$ cat src/rtl/path_capture_monitor.sv
// Purpose: at-speed path monitor. Drives a pseudo-random pattern into an external
//          launch flop and counts per-path mismatches on the captured taps.
// Latency: start -> 2 PRIME cycles -> 'cycles' RUN cycles -> 1-cycle done pulse.
// Backpressure: none; start is accepted only in IDLE and is otherwise dropped.
//
// Ports:
//   clk, rst  : clock, asynchronous active-high reset
//   start     : request a run; cycles is sampled when start is accepted
//   launch_q  : pattern bit for the external launch flop D input
//   tap_d     : Q of each capture flop at the end of its delay path
//   busy/done : run in progress / one-cycle end-of-run pulse
//   fail      : sticky per-path mismatch flags
//   err_cnt   : per-path saturating mismatch counters, path i at [i*CNT_W +: CNT_W]
module path_capture_monitor #(
    parameter int          NTAP  = 5,
    parameter int          CNT_W = 8,
    parameter logic [15:0] SEED  = 16'hACE1
) (
    input  logic                  clk,
    input  logic                  rst,
    input  logic                  start,
    input  logic [15:0]           cycles,
    output logic                  launch_q,
    input  logic [NTAP-1:0]       tap_d,
    output logic                  busy,
    output logic                  done,
    output logic [NTAP-1:0]       fail,
    output logic [NTAP*CNT_W-1:0] err_cnt
);

    typedef enum logic [1:0] {IDLE, PRIME, RUN, DONE} state_t;

    localparam logic [CNT_W-1:0] CNT_MAX = '1;
    localparam logic [CNT_W-1:0] CNT_ONE = {{(CNT_W-1){1'b0}}, 1'b1};

    state_t      state;
    logic        prime_ph;   // 0 in first PRIME cycle, 1 in second
    logic [15:0] lfsr;
    logic [15:0] rem;
    logic [1:0]  hist;       // hist[0] = launch_q one cycle ago, hist[1] = two cycles ago
    logic [15:0] lfsr_step;

    // Fibonacci LFSR x^16+x^14+x^13+x^11+1, shifting right, output at bit 0
    assign lfsr_step = {lfsr[0] ^ lfsr[2] ^ lfsr[3] ^ lfsr[5], lfsr[15:1]};

    // Outputs are registered with the value they must have in the next state,
    // so launch_q tracks lfsr[0] during PRIME/RUN without any decode logic.
    always_ff @(posedge clk or posedge rst) begin
        if (rst) begin
            state    <= IDLE;
            prime_ph <= 1'b0;
            lfsr     <= SEED;
            rem      <= '0;
            hist     <= '0;
            launch_q <= 1'b0;
            busy     <= 1'b0;
            done     <= 1'b0;
            fail     <= '0;
            err_cnt  <= '0;
        end else begin
            // Launch-to-capture is one launch edge plus a single-cycle path
            hist <= {hist[0], launch_q};

            case (state)
                IDLE: begin
                    if (start) begin
                        state    <= PRIME;
                        prime_ph <= 1'b0;
                        lfsr     <= SEED;
                        rem      <= cycles;
                        fail     <= '0;
                        err_cnt  <= '0;
                        launch_q <= SEED[0];
                        busy     <= 1'b1;
                    end
                end

                PRIME: begin
                    lfsr <= lfsr_step;
                    if (!prime_ph) begin
                        prime_ph <= 1'b1;
                        launch_q <= lfsr_step[0];
                    end else if (rem == 16'd0) begin
                        state    <= DONE;
                        launch_q <= 1'b0;
                        busy     <= 1'b0;
                        done     <= 1'b1;
                    end else begin
                        state    <= RUN;
                        launch_q <= lfsr_step[0];
                    end
                end

                RUN: begin
                    lfsr <= lfsr_step;
                    rem  <= rem - 16'd1;
                    for (int i = 0; i < NTAP; i++) begin
                        if (tap_d[i] != hist[1]) begin
                            fail[i] <= 1'b1;
                            if (err_cnt[i*CNT_W +: CNT_W] != CNT_MAX)
                                err_cnt[i*CNT_W +: CNT_W] <= err_cnt[i*CNT_W +: CNT_W] + CNT_ONE;
                        end
                    end
                    if (rem == 16'd1) begin
                        state    <= DONE;
                        launch_q <= 1'b0;
                        busy     <= 1'b0;
                        done     <= 1'b1;
                    end else begin
                        launch_q <= lfsr_step[0];
                    end
                end

                DONE: begin
                    state <= IDLE;
                    done  <= 1'b0;
                end

                default: begin
                    state    <= IDLE;
                    launch_q <= 1'b0;
                    busy     <= 1'b0;
                    done     <= 1'b0;
                end
            endcase
        end
    end

endmodule

$ cat config.mk
export PLATFORM = ihp-sg13g2
export DESIGN_NAME = path_capture_monitor
export DESIGN_NICKNAME = d
export VERILOG_FILES = /design/src/rtl/path_capture_monitor.sv
export SDC_FILE = /design/constraint.sdc
export NUM_CORES = 1
export LEC_CHECK = 0
export ABC_CLOCK_PERIOD_IN_PS = 2200
export BUFFER_PORTS_ARGS = -buffer_cell sg13g2_buf_2
export CORE_UTILIZATION = 52
export DETAILED_ROUTE_END_ITERATION = 8
export PLACE_DENSITY = 0.89
export SLEW_MARGIN = 5
export SYNTH_ARGS = -nofsm -noshare
export SYNTH_HDL_FRONTEND = slang
export SYNTH_SLANG_ARGS = --single-unit
$ cat constraint.sdc
create_clock -name clk -period 2.2 [get_ports clk]
set_input_delay 0.44 -clock clk [delete_from_list [all_inputs] [get_ports clk]]
set_output_delay 0.44 -clock clk [all_outputs]
set_load 0.03 [all_outputs]
$ cat ihp-sg13g2_excerpts/config.mk
# Excerpt of ihp-sg13g2/config.mk
# The design's config.mk overrides what is set with ?=.
export DONT_USE_CELLS += \
sg13g2_lgcp_1 \
sg13g2_sighold \
sg13g2_slgcp_1 \
sg13g2_dfrbp_2
export MIN_ROUTING_LAYER    ?= Metal2
export MAX_ROUTING_LAYER    ?= Metal5
$ cat ihp-sg13g2_excerpts/tech.lef
# Excerpt of ihp-sg13g2/lef/sg13g2_tech.lef
LAYER Metal2
  TYPE ROUTING ;
  DIRECTION VERTICAL ;
  PITCH 0.48 ;
  WIDTH 0.20 ;
END Metal2
LAYER Metal3
  TYPE ROUTING ;
  DIRECTION HORIZONTAL ;
  PITCH 0.42 ;
  WIDTH 0.20 ;
END Metal3
LAYER Metal4
  TYPE ROUTING ;
  DIRECTION VERTICAL ;
  PITCH 0.48 ;
  WIDTH 0.20 ;
END Metal4
LAYER Metal5
  TYPE ROUTING ;
  DIRECTION HORIZONTAL ;
  PITCH 0.42 ;
  WIDTH 0.20 ;
END Metal5
# Excerpt of ihp-sg13g2/lef/sg13g2_stdcell.lef
SITE CoreSite
  CLASS CORE ;
  SIZE 0.48 BY 3.78 ;
END CoreSite
$ cat ihp-sg13g2_excerpts/setRC.tcl
# Excerpt of ihp-sg13g2/setRC.tcl
# kohm/um and pF/um, for estimates until the routed wires are extracted.
set_layer_rc -layer Metal2 -resistance 2.53519E-03 -capacitance 1.69121E-04
set_layer_rc -layer Metal3 -resistance 1.54329E-03 -capacitance 1.82832E-04
set_layer_rc -layer Metal4 -resistance 6.31424E-04 -capacitance 1.66454E-04
set_layer_rc -layer Metal5 -resistance 6.84051E-04 -capacitance 8.57431E-05
set_wire_rc -signal -resistance 2.07259E-03 -capacitance 1.73072E-04
set_wire_rc -clock -resistance 2.48603E-03 -capacitance 1.44812E-04
$ cat ihp-sg13g2_excerpts/cells.lib
/* An excerpt, not the whole library; the values are those that the flow read. Cells: for some kinds
   of gate, the type with the most total area after synthesis of run 1. It also covers part of the
   worst setup path after synthesis of run 1. Some of that path's arcs have their delay table, with
   only the index points near the path's slews and loads. Other cells, attributes and tables are
   omitted. */
/* ihp-sg13g2/lib/sg13g2_stdcell_typ_1p20V_25C.lib */
library (sg13g2_stdcell_typ_1p20V_25C) {
  delay_model : table_lookup;
  capacitive_load_unit (1,pf);
  leakage_power_unit : "1pW";
  time_unit : "1ns";
  voltage_unit : "1V";
  nom_temperature : 25;
  nom_voltage : 1.2;
  operating_conditions (sg13g2_stdcell_typ_1p20V_25C) {
    process : 1;
    temperature : 25;
    voltage : 1.2;
  }
  lu_table_template (TIMING_DELAY_7x7ds1) {
    variable_1 : input_net_transition;
    variable_2 : total_output_net_capacitance;
  }
  cell (sg13g2_a21oi_1) {
    area : 9.072;
    cell_leakage_power : 114.477;
    pin (Y) {
      direction : "output";
      function : "!((A1*A2)+B1)";
    }
    pin (A1) {
      direction : "input";
      capacitance : 0.00301392;
    }
    pin (A2) {
      direction : "input";
      capacitance : 0.00304949;
    }
    pin (B1) {
      direction : "input";
      capacitance : 0.00287829;
    }
  }
  cell (sg13g2_buf_16) {
    area : 45.36;
    pin (X) {
      direction : "output";
      function : "A";
      timing () {
        related_pin : "A";
        timing_sense : positive_unate;
        timing_type : combinational;
        cell_fall (TIMING_DELAY_7x7ds1) {
          index_1 ("0.0186, 0.0966");
          index_2 ("0.001, 0.3744, 0.624");
          values ( \
            "0.0631229, 0.12956, 0.165312", \
            "0.100157, 0.167888, 0.203552" \
          );
        }
      }
    }
    pin (A) {
      direction : "input";
      capacitance : 0.0170499;
    }
  }
  cell (sg13g2_dfrbpq_1) {
    area : 48.9888;
    cell_leakage_power : 510.516;
    pin (Q) {
      direction : "output";
      function : "IQ";
      timing () {
        related_pin : "CLK";
        timing_sense : non_unate;
        timing_type : rising_edge;
        cell_fall (TIMING_DELAY_7x7ds1) {
          index_1 ("0.0186, 0.0966, 0.174");
          index_2 ("0.001, 0.0234");
          values ( \
            "0.154285, 0.209118", \
            "0.191894, 0.246853", \
            "0.217177, 0.272107" \
          );
        }
      }
    }
    pin (CLK) {
      direction : "input";
      capacitance : 0.00276968;
    }
    pin (D) {
      direction : "input";
      capacitance : 0.00141962;
    }
    pin (RESET_B) {
      direction : "input";
      capacitance : 0.00508666;
    }
    ff (IQ,IQN) {
      clear : "RESET_B'";
      clocked_on : "CLK";
      next_state : "D";
    }
  }
  cell (sg13g2_nand3_1) {
    area : 9.072;
    cell_leakage_power : 87.1848;
    pin (Y) {
      direction : "output";
      function : "!(A*B*C)";
    }
    pin (A) {
      direction : "input";
      capacitance : 0.00287977;
    }
    pin (B) {
      direction : "input";
      capacitance : 0.00300949;
    }
    pin (C) {
      direction : "input";
      capacitance : 0.00297917;
    }
  }
  cell (sg13g2_o21ai_1) {
    area : 9.072;
    cell_leakage_power : 126.64;
    pin (Y) {
      direction : "output";
      function : "!((A1+A2)*B1)";
      timing () {
        related_pin : "A1";
        timing_sense : negative_unate;
        timing_type : combinational;
        cell_rise (TIMING_DELAY_7x7ds1) {
          index_1 ("0.0966, 0.174");
          index_2 ("0.001, 0.0234");
          values ( \
            "0.0953483, 0.256032", \
            "0.113884, 0.283765" \
          );
        }
      }
    }
    pin (A1) {
      direction : "input";
      capacitance : 0.00337155;
    }
    pin (A2) {
      direction : "input";
      capacitance : 0.0033406;
    }
    pin (B1) {
      direction : "input";
      capacitance : 0.00320963;
    }
  }
  cell (sg13g2_or4_1) {
    area : 14.5152;
    pin (X) {
      direction : "output";
      function : "(A+B+C+D)";
      timing () {
        related_pin : "A";
        timing_sense : positive_unate;
        timing_type : combinational;
        cell_fall (TIMING_DELAY_7x7ds1) {
          index_1 ("0.0186, 0.0966, 0.174");
          index_2 ("0.001, 0.0234");
          values ( \
            "0.186325, 0.273292", \
            "0.21251, 0.299456", \
            "0.231399, 0.318971" \
          );
        }
      }
    }
    pin (A) {
      direction : "input";
      capacitance : 0.00258785;
    }
    pin (B) {
      direction : "input";
      capacitance : 0.00249715;
    }
    pin (C) {
      direction : "input";
      capacitance : 0.00246439;
    }
    pin (D) {
      direction : "input";
      capacitance : 0.00238229;
    }
  }
}
* The excerpt's cells in the synthesized netlist of run 1
** Instances and area
- dfrbpq_1 :: number 85, area of all instances 4164.0 um^2
- o21ai_1 :: number 45, area of all instances 408.2 um^2
- nand3_1 :: number 33, area of all instances 299.4 um^2
- a21oi_1 :: number 25, area of all instances 226.8 um^2
- or4_1 :: number 7, area of all instances 101.6 um^2
- buf_16 :: number 1, area of all instances 45.4 um^2
- types not in the excerpt (29) :: number 274, area of all instances 2719.1 um^2
- total :: number 470, area of all instances 7964.5 um^2

* Cell delays on the worst setup path before layout of run 1
OpenSTA, ideal clock, no wires.
** Launch
- Kind :: register -> register
- Launch clock arrival :: 0.0000 ns
** Arcs
- dfrbpq_1 :: arc CLK->Q, transitions rise->fall, input slew 0.0000 ns, fanout 1, output load 0.0168 pF, arc delay 0.1839 ns
- buf_16 :: arc A->X, transitions fall->fall, input slew 0.0597 ns, fanout 8, output load 0.0232 pF, arc delay 0.0866 ns
- or4_1 :: arc A->X, transitions fall->fall, input slew 0.0218 ns, fanout 1, output load 0.0036 pF, arc delay 0.1973 ns
- buf_4 :: arc A->X, transitions fall->fall, input slew 0.0439 ns, fanout 4, output load 0.0155 pF, arc delay 0.0847 ns
- nor4_2 :: arc D->Y, transitions fall->rise, input slew 0.0278 ns, fanout 1, output load 0.0087 pF, arc delay 0.1119 ns
- buf_8 :: arc A->X, transitions rise->rise, input slew 0.1374 ns, fanout 10, output load 0.0310 pF, arc delay 0.1187 ns
- nand3b_1 :: arc B->Y, transitions rise->fall, input slew 0.0342 ns, fanout 4, output load 0.0143 pF, arc delay 0.1432 ns
- o21ai_1 :: arc A1->Y, transitions fall->rise, input slew 0.1454 ns, fanout 1, output load 0.0033 pF, arc delay 0.1241 ns
- o21ai_1 :: arc B1->Y, transitions rise->fall, input slew 0.0808 ns, fanout 1, output load 0.0014 pF, arc delay 0.0492 ns
** End of the path
- Arrival time :: 1.0996 ns
- Data required time :: 2.0774 ns
- Path slack :: 0.9778 ns

==> results of run 1 <==
## power by group through the flow
stage	clock (mW)	combinational [mW]	sequential, mW
floorplan	0	0.480	3.01
global placement	0	1.02	2.80
detailed placement	0	1.06	2.83
CTS	0.977	1.07	2.82
global route	1.04	1.15	2.86
finish	0.970	1.06	2.82
## cells by family after synthesis
group,count (synthesis)
compound gates,101
flops,85
xor+xnor,21
buf+inv,57
mux,9
simple gates,197
## worst min path at each step
stage            start       to
6_report       hist[0]  hist[1]
5_1_grt        hist[0]  hist[1]
4_1_cts        hist[0]  hist[1]
3_5_place_dp   hist[0]  hist[1]
3_3_place_gp   hist[0]  hist[1]
2_1_floorplan  hist[0]  hist[1]
## final cells by class
type / count / area, sq um
Fill cell: 758 / 5900
Sequential cell: 85 / 4160
Multi-Input combinational cell: 328 / 3320
Timing Repair Buffer: 109 / 925
Clock buffer: 17 / 392
Inverter: 28 / 158
Clock inverter: 11 / 59.9
## through the flow
| step | hold WS [ps] | cells |
|---|---|---|
| 6_report | 197 | 578 |
| 3_3_place_gp | 187 | 550 |
| 3_5_place_dp | 187 | 550 |
| 5_1_grt | 210 | 578 |
| 4_1_cts | 198 | 578 |
| 2_1_floorplan | 184 | 470 |
## state kept, by name (all words and copies together), names as in the netlist
register and count:
err_cnt 40, lfsr 16, rem 16, fail 5, hist 2, state 2
busy 1, done 1, launch_q 1, prime_ph 1
## worst max-delay path: cells and delay by family, from the launching register on
kind	cells	cell delay, ps
xor gates and xnor gates	1	140
DFF	1	270
buffers and inverters	2	380
and+or+nand+nor	4	600
## per-layer routing
layer / part of all wire [%] / routed length [um]
Metal2: 53 / 8630
Metal3: 41 / 6650
Metal4: 5.5 / 893
Metal5: 0 / 0
## cell usage in the layout (no fill, tap or decap), drive strengths merged, types with 19 or more instances in the layout
master and instances:
a22oi 19, inv 39, a21oi 25, nand4 23
buf 126, nor2 35, dfrbpq 85, nand3 33
nand2 32, o21ai 45
==> results.md, run 1 <==
* Mux cell area share after synthesis at 2.05%
* First-pass GRT wire length at 25,600 um
* Syn_area_per_cell at 16.9 sq um
* Critical path class: reg -> reg
* Status: finished, violations left
* Post-DR wirelength/cell at 28.0 um
* Post-synth net total at 494
* Number of diodes at 0
* RR Endpoint: err_cnt[34]
* Die width at 159 um
* GRT Metal4 Usage at 0%
* Antenna violations before repair at 0
* Total power density per cell area at 538 mW/mm^2
* Mapped cell area at 0.00797 sq mm
* CP max-delay cell: dfrbpq_1
* Cell Int Power at 3.51 mW
* Std-Cell Rows at 32
* FF-to-FF path depth at 7
* Placed instance area at 0.00857 sq mm
* Most frequent cells after synthesis: dfrbpq_1, o21ai_1, nand3_1, nand2_1, nor2_1
* Global route hottest layer: Metal2
* Syn-to-layout area delta at 13.3%
* Setup TNS at 0 ps
* PortBufs at 71
* Share of post-route cells with drive strength above 1 at 17.3%
* Worst Slack Setup Final at 684 ps
* Metal2 Use GR at 24.5%
* Seq cells post-synth at 85
* Gate power share at 21.9%
* Hold Path Class: reg -> reg
* Maximum clock path buffer count at 2
* Main synth FF type: dfrbpq_1
* Synth Warn # at 1
* Setup violations, final at 0
* Clk slew on worst S/H paths at 30 ps
* Fin crit period at 1520 ps
* Yosys top cell by area: dfrbpq_1
* Crit-path cells: nor2_2 -> nor2_1 -> buf_1 -> buf_1 -> nand4_1 -> xor2_1 -> nor2_1
* Overall Global Routing Usage at 8.71%
* Worst slew pin tran at 334 ps
* Slew Limit Fails at 0
* Simple-gate area share of the yosys netlist at 23.3%
* Mapped Cells at 470
* Utilization after layout at 60.5%
* Nets at 593
* Crit-path max cell delay at 270 ps
* R2R Path Start: state[1]
* Worst Path Arrival at 1720 ps
* GR Util Metal3 at 11.9%
* Initial Utilization at 53.4%
* Worst EP required at 2410 ps
* Pleak at 424 nW
* DP HPWL at 12,300 um
* DR iter-0 viols at 320
* Largest net degree at the start of global routing at 17
* Fin crit share at 68.9%
* Seq pwr share at 58.1%
* Cell with the most instances after synthesis: dfrbpq_1
* Post_cts resized at 0
* Critical path capture point: err_cnt[34]
* Max_slew headroom at 86.7%
* Worst setup EP type: register
* FMAX at 0.659 GHz
* Net Sw Frac at 27.6%
* RSZ-0062 raised after global routing: false
* Hold Violations, Final at 0
* H-tree depth at 4
* Post-synthesis xor/xnor area fraction at 3.83%
* Post-CTS Setup Bufs at 0
* Main combinational cell family by area after synthesis: simple AND/OR/NAND/NOR gates
* Compound-Gate Fraction of Synth Area at 12.6%
* Worst-path fanout max at 8
* Max Cap Viol at 0
* Post-DRT Antenna Nets at 0
* Ports at 72
* CTS tree: built
* Worst Setup Start Kind: register
* Clock sink total at 85
* Pwr Total at 4.85 mW
* Vias per inst at 6.88
* Total number of vias at 3,976
* Max-fanout violation count at 1
* Reg2reg setup slack at 680 ps
* Hold-fix buffers at CTS at 0
* Pre-CTS setup slack at 454 ps
* Post-synth cell types at 35
* Total routed wirelength at 16,200 um
* DR pass1 iterations at 5
* Post-synthesis sequential area ratio at 52.3%
* VDD IR max at 6270 uV
* Num CTS Buffers at 17
* Die area at 0.0252 sq mm
* Beginning of the critical path: state[1]
* Root Buffer: buf_4
* Residual DRC at 0
* Core Region at 0.0149 sq mm
* Grt ovf at 0
* Vias in the first global route at 3,798
* Worst-Skew Late Latency at 330 ps
* Clk pwr share at 20.0%
* Chip height at 159 um
* Tapcells at 0
* Top post-synthesis cells by area: dfrbpq_1, o21ai_1, nand3_1
* RePlAce Congestion at 0.522
* Cell area after layout at 0.00902 sq mm
* Failing checks: max-fanout violations
* Worst Hold Depth at 0
* Top cell type's share of synthesized area at 52.3%
* Switching power at 1.34 mW
* Setup Skew at 4.27 ps
Power figures use the tool's default switching activity.
==> run 2, diff against run 1 <==
--- a/config.mk
+++ b/config.mk
@@ -5,11 +5,12 @@
 export SDC_FILE = /design/constraint.sdc
 export NUM_CORES = 1
 export LEC_CHECK = 0
-export ABC_CLOCK_PERIOD_IN_PS = 2200
+export ABC_AREA = 1
+export ABC_CLOCK_PERIOD_IN_PS = 1250
 export BUFFER_PORTS_ARGS = -buffer_cell sg13g2_buf_2
 export CORE_UTILIZATION = 52
 export DETAILED_ROUTE_END_ITERATION = 8
-export PLACE_DENSITY = 0.89
+export PLACE_DENSITY = 0.88
 export SLEW_MARGIN = 5
 export SYNTH_ARGS = -nofsm -noshare
 export SYNTH_HDL_FRONTEND = slang
==> constraint.sdc (replaced) <==
create_clock -name clk -period 1.25 [get_ports clk]
set_input_delay 0.25 -clock clk [delete_from_list [all_inputs] [get_ports clk]]
set_output_delay 0.25 -clock clk [all_outputs]
set_load 0.03 [all_outputs]
==> results.md, run 2 <==
* Worst Setup Start Kind: register
* Worst Path Arrival at 1360 ps (-360 ps)
* Antenna violations before repair at 0 (unchanged)
* Clk slew on worst S/H paths at 40 ps (about the same)
* R2R Path Start: state[1]
* Worst-path fanout max at 7 (-1)
* Placed cells at 654 (+19%)
* Max-fanout violation count at 1 (unchanged)
* Syn_area_per_cell at 14.7 sq um (-13%)
* Reg2reg setup slack at 90 ps (-590 ps)
* Share of post-route cells with drive strength above 1 at 25.6% (+8.3 points)
* FF-to-FF path depth at 10 (+3)
* Clk pwr share at 24.6% (+4.6 points)
* Number of diodes at 0 (unchanged)
* VDD IR max at 20,900 uV (+230%)
* Vias per inst at 5.93 (-14%)
* Grt ovf at 0 (unchanged)
* DR iter-0 viols at 268 (-16%)
* Post-DRT Antenna Nets at 0 (unchanged)
* Clock sink total at 85 (unchanged)
* Largest Register: err_cnt
* Cell area after layout at 0.00965 sq mm (+6.9%)
* Post-synth cell types at 29 (-17%)
* Main synth FF type: dfrbpq_1
* Pleak at 406 nW (-4.2%)
* Initial Utilization at 54.2% (+0.81 points)
* Most frequent cells in the layout: nand2_1, buf_2, o21ai_1, dfrbpq_1, inv_1
* Beginning of the critical path: state[1]
* Critical path capture point: err_cnt[5]
* Switching power at 1.62 mW (+21%)
* Post-synthesis sequential area ratio at 50.7% (-1.6 points)
* Hold slack final at 132 ps (-65.1 ps)
* FMAX at 0.862 GHz (+31%)
* CTS tree: built
* Status: finished, violations left
* Net Sw Frac at 23.2% (-4.4 points)
* Top cell type's share of synthesized area at 50.7% (-1.6 points)
* Nets at 714 (+20%)
* Maximum clock path buffer count at 2 (unchanged)
* DP HPWL at 12,300 um (-0.30%)
* RePlAce Congestion at 0.490 (-6.2%)
* Max_slew headroom at 91.7% (+5.1 points)
* Worst Slack Setup Final at 89.7 ps (-594 ps)
* Die area at 0.0258 sq mm (+2.4%)
* Fin crit period at 1160 ps (-356 ps)
* Chip height at 161 um (+1.2%)
* Std-Cell Rows at 32 (unchanged)
* Worst slew pin tran at 207 ps (-127 ps)
* Worst EP required at 1450 ps (-960 ps)
* Setup TNS at 0 ps (unchanged)
* Max Cap Viol at 0 (unchanged)
* Placed instance area at 0.00900 sq mm (+5.0%)
* Root Buffer: buf_4
* Cell Int Power at 5.36 mW (+52%)
* Yosys top cell by area: dfrbpq_1
* Overall Global Routing Usage at 8.51% (-0.19 points)
* Slew Limit Fails at 0 (unchanged)
* Seq cells post-synth at 85 (unchanged)
* Mapped cell area at 0.00821 sq mm (+3.1%)
* Num CTS Buffers at 17 (unchanged)
* Fin crit share at 92.8% (+24 points)
* Cell with the most instances after synthesis: nand2_1
* Synth Warn # at 1 (unchanged)
* Total number of vias at 4,144 (+4.2%)
* Utilization after layout at 63.7% (+3.2 points)
* Pre-CTS setup slack at -2.30 ps (-456 ps)
* Total routed wirelength at 16,400 um (+1.5%)
* Die width at 161 um (+1.2%)
* Worst-Skew Late Latency at 340 ps (about the same)
* Largest register FFs at 40 (unchanged)
* H-tree depth at 4 (unchanged)
* Post-DR wirelength/cell at 23.5 um (-16%)
* Largest net degree at the start of global routing at 17 (unchanged)
* Most frequent cells after synthesis: nand2_1, dfrbpq_1, o21ai_1, inv_1, nor2_1
* Cell Count, Final, Fillers Out at 699 (+21%)
* Hold-fix buffers at CTS at 0 (unchanged)
* Residual DRC at 0 (unchanged)
* Mapped Cells at 557 (+19%)
* Hold Violations, Final at 0 (unchanged)
* Core Region at 0.0152 sq mm (+1.6%)
* Total power density per cell area at 723 mW/mm^2 (+34%)
* DR pass1 iterations at 4 (-1)
* PortBufs at 71 (unchanged)
* Most common cell after layout, fill and taps aside: nand2_1
* Syn-to-layout area delta at 17.5%
* Ports at 72 (unchanged)
* Failing checks: max-fanout violations
* Vias in the first global route at 4,015 (+5.7%)
* Post-synth net total at 581 (+18%)
* Hold Path Class: in -> reg
* Pwr Total at 6.98 mW (+44%)
* Seq pwr share at 59.7% (+1.6 points)
* Biggest regs: err_cnt x40, lfsr x16, rem x16
* Critical path class: reg -> reg
* Setup Skew at 9.65 ps (+5.38 ps)
* Gate power share at 15.7% (-6.2 points)
* Worst setup EP type: register
* Setup violations, final at 0 (unchanged)
* Tapcells at 0 (unchanged)
* First-pass GRT wire length at 25,500 um (-0.50%)
* RR Endpoint: err_cnt[5]
* Top post-synthesis cells by area: dfrbpq_1, nand2_1, o21ai_1
-- run 2: changes by cell type after synthesis, sizes merged, moves of 14 or more --
cell / change
nand2b: +19
o21ai: +36
buf: -14
inv: +36
a22oi: -16
nand4: -23
nor2: +28
nand2: +95
-- run 2: area by class of cell --
cell class / count / area, sq um
multi-input combinational: 393 / 3510
sequential: 85 / 4170
fill: 783 / 5510
clock buffer: 17 / 392
inverter: 64 / 394
timing repair buffer: 129 / 1120
clock inverter: 11 / 59.9
-- run 2: kinds of logic after synthesis --
group	synth area share, %
AOI/OAI and AO/OA	14.1
buffers and inverters	6.92
DFF	50.7
and+or+nand+nor	27.6
xor gates and xnor gates	0.707
-- run 2: worst min path at each step --
| stage | depth (start not counted) | endpoint | slack [ps] | startpoint |
|---|---|---|---|---|
| after floorplan | 0 | hist[1] | 180 | hist[0] |
| after global placement | 0 | hist[1] | 190 | hist[0] |
| after detailed placement | 0 | hist[1] | 190 | hist[0] |
| after CTS | 3 | rem[3] | 110 | cycles[3] |
| after global routing | 3 | rem[3] | 110 | cycles[3] |
| final | 3 | rem[3] | 130 | cycles[3] |
-- run 2: power groups by stage --
| stage | logic (mW) | clock network, mW | registers (mW) |
|---|---|---|---|
| 6_report | 1.10 | 1.72 | 4.16 |
| 5_1_grt | 1.20 | 1.87 | 4.19 |
| 4_1_cts | 1.09 | 1.76 | 4.15 |
| 3_5_place_dp | 1.09 | 0 | 4.19 |
| 3_3_place_gp | 1.05 | 0 | 4.17 |
| 2_1_floorplan | 0.433 | 0 | 4.42 |
-- run 2: what timing repair did --
action | 4_1_cts | 5_1_grt
gates cloned | 0 | 0
gates resized for setup | 1 | 18
setup buffers | 1 | 16
pin swaps | 1 | 6
hold endpoints to repair | 0 | 0
endpoints found under the setup margin | 7 | 47
-- run 2: metal layers --
metal / global-route usage [%] / up-vias / wire, um
Metal1: - / 2138 / -
Metal2: 22.2 / 1873 / 8990
Metal3: 12.8 / 129 / 6830
Metal4: 0.123 / 4 / 583
Metal5: 0 / - / 20
-- run 2: worst max-delay path, cell delays in order (launching register included) --
cell,delay (ps)
dfrbpq_2,240
inv_8,40
nor2_2,80
buf_8,100
buf_2,110
nand3_1,110
nand2_2,80
inv_1,60
nand2_2,70
nand2_1,70
o21ai_1,60
==> run 3, diff against run 2 <==
--- a/config.mk
+++ b/config.mk
@@ -6,7 +6,7 @@
 export NUM_CORES = 1
 export LEC_CHECK = 0
 export ABC_AREA = 1
-export ABC_CLOCK_PERIOD_IN_PS = 1250
+export ABC_CLOCK_PERIOD_IN_PS = 1000
 export BUFFER_PORTS_ARGS = -buffer_cell sg13g2_buf_2
 export CORE_UTILIZATION = 52
 export DETAILED_ROUTE_END_ITERATION = 8
==> constraint.sdc (replaced) <==
create_clock -name clk -period 1 [get_ports clk]
set_input_delay 0.2 -clock clk [delete_from_list [all_inputs] [get_ports clk]]
set_output_delay 0.2 -clock clk [all_outputs]
set_load 0.03 [all_outputs]
==> results.md, run 3 (synthesis gave the netlist of run 2 again) <==
* Vias in the first global route at 4,616 (+15%)
* FF-to-FF path depth at 9 (-1)
* VDD IR max at 17,900 uV (-14%)
* Metal2 WL at 11,400 um (+27%)
* Chip height at 161 um (unchanged)
* Number of diodes at 0 (unchanged)
* Critical path class: reg -> reg
* Reg2reg setup slack at -240 ps (-330 ps)
* Most common cell after layout, fill and taps aside: buf_1
* Vias per inst at 6.31 (+6.4%)
* R2R Path Start: hist[1]
* RR Endpoint: err_cnt[37]
* Worst Path Arrival at 1430 ps (+70 ps)
* Antenna violations before repair at 0 (unchanged)
* Die width at 161 um (unchanged)
* Crit-path cells: inv_1 -> nand2_1 -> nand3_1 -> nand2_2 -> inv_2 -> nand2_2 -> inv_4 -> nand3_1 -> a21oi_1
* Clock sink total at 85 (unchanged)
* Delay-heaviest family, CP: simple AND/OR/NAND/NOR gates
* Grt ovf at 0 (unchanged)
* Largest net degree at the start of global routing at 17 (unchanged)
* Hold Path Class: in -> reg
* Hold slack final at 71.9 ps (-60.2 ps)
* Initial Utilization at 54.2% (unchanged)
* Hold Violations, Final at 0 (unchanged)
* Ports at 72 (unchanged)
* Max Cap Viol at 0 (unchanged)
* Most frequent cells in the layout: buf_1, buf_2, o21ai_1, nand2_1, dfrbpq_1
* Status: finished, violations left
* Overall Global Routing Usage at 10.2% (+1.7 points)
* Worst Hold Depth at 3 (unchanged)
* Max_slew headroom at 90.9% (-0.80 points)
* Worst slew pin tran at 227 ps (+20.2 ps)
* H-tree depth at 4 (unchanged)
* RSZ-0062 raised after global routing: true
* Worst EP required at 1190 ps (-260 ps)
* CP max-delay cell: dfrbpq_1
* Core Region at 0.0152 sq mm (unchanged)
* Crit-path max cell delay at 220 ps (-20 ps)
* Utilization after layout at 76.2% (+13 points)
* Pleak at 344 nW (-15%)
* DP HPWL at 13,600 um (+10%)
* Worst Hold Path EP: rem[10]
* Maximum clock path buffer count at 2 (unchanged)
* Slew Limit Fails at 0 (unchanged)
* Highest Signal Layer: Metal5
* Setup Skew at 4.53 ps (-5.12 ps)
* Total power density per cell area at 809 mW/mm^2 (+12%)
* PortBufs at 71 (unchanged)
* Share of post-route cells with drive strength above 1 at 38.6% (+13 points)
* Die area at 0.0258 sq mm (unchanged)
* Fin crit period at 1240 ps (+79.2 ps)
* Worst-path fanout max at 7 (unchanged)
* DR pass1 iterations at 4 (unchanged)
* Worst-Skew Late Latency at 350 ps (about the same)
* Pre-CTS setup slack at -149 ps (-147 ps)
* Max-fanout violation count at 1 (unchanged)
* Failing checks: max-fanout violations, negative setup slack
* Nets at 840 (+18%)
* CTS tree: built
* Worst setup EP type: register
* Metal3 wire len at 8290 um (+21%)
* FMAX at 0.807 GHz (-6.4%)
* DR WL Metal4 at 2680 um (+360%)
* Std-Cell Rows at 32 (unchanged)
* Num CTS Buffers at 17 (unchanged)
* Setup TNS at -8150 ps (-8150 ps)
* RePlAce Congestion at 0.482 (-1.5%)
* Setup violations, final at 82 (+82)
* Root Buffer: buf_4
* Total routed wirelength at 22,400 um (+36%)
* Tapcells at 0 (unchanged)
* Residual DRC at 0 (unchanged)
* Largest register FFs at 40 (unchanged)
* Largest Register: err_cnt
* Fin crit share at 124% (+31 points)
* Worst Hold Launch: cycles[10]
* First-pass GRT wire length at 30,500 um (+20%)
* Worst Slack Setup Final at -240 ps (-329 ps)
* Total number of vias at 5,229 (+26%)
* Post-DRT Antenna Nets at 0 (unchanged)
* Biggest regs: err_cnt x40, lfsr x16, rem x16
* Worst Setup Start Kind: register
* CP bufs+invs at 3 (-1)
* Syn-to-layout area delta at 40.5%
* Post-DR wirelength/cell at 27.0 um (+15%)
* DR iter-0 viols at 510 (+90%)
* Clk slew on worst S/H paths at 40 ps (about the same)
==> run 3: changes by cell type in the layout (fill, tap and decap cells not counted), moves of 16 or more <==
cell / before / now
nand2_1: 100 / 64
nand2_2: 27 / 63
buf_8: 17 / 44
a21oi_2: 0 / 16
a21oi_1: 36 / 20
nor2_1: 40 / 20
nor2_2: 23 / 43
buf_1: 41 / 126
==> run 3: repair_timing <==
action / 4_1_cts / 5_1_grt
setup endpoints to repair: 84 / 95
endpoints found under the hold margin: 0 / 0
hold buffers: 0 / 0
gates resized for setup: 74 / 93
pin swaps: 35 / 29
setup buffers: 48 / 26
==> run 3: layer usage <==
layer,up-vias,global-route usage [%]
Metal2,2421,28.4
Metal1,2400,-
Metal3,406,14.0
Metal4,2,0.368
Metal5,-,0
==> run 3: final cells by class <==
class / count / area, sq um
fill: 562 / 3610
clock inverter: 11 / 59.9
clock buffer: 21 / 421
sequential: 85 / 4200
inverter: 64 / 417
multi-input combinational: 393 / 3830
timing repair buffer: 255 / 2610
==> run 3: worst max path at each step <==
| stage | end | cells after the start | startpoint |
|---|---|---|---|
| after floorplan | err_cnt[27] | 10 | err_cnt[25] |
| after global placement | err_cnt[19] | 10 | state[1] |
| after detailed placement | err_cnt[32] | 10 | state[1] |
| after CTS | err_cnt[36] | 11 | state[1] |
| after global routing | err_cnt[37] | 9 | hist[1] |
| final | err_cnt[37] | 9 | hist[1] |
==> run 3: stage by stage <==
stage	std cells	area, sq um	power (mW)
global route	829	11500	9.64
floorplan	557	8280	6.10
global placement	731	9800	6.62
CTS	810	10900	9.04
detailed placement	731	9800	6.70
finish	829	11500	9.34
==> run 3: report_power, final <==
group,internal (mW),switching [mW],total [mW]
Sequential,4.97,0.231,5.20
Clock,1.29,0.984,2.27
Combinational,0.790,1.07,1.86
Total,7.05,2.29,9.34
==> run 3: tightest hold or removal path, stage by stage <==
cell     delay [ps]
buf_2            60
o21ai_1          80
a21oi_1          50
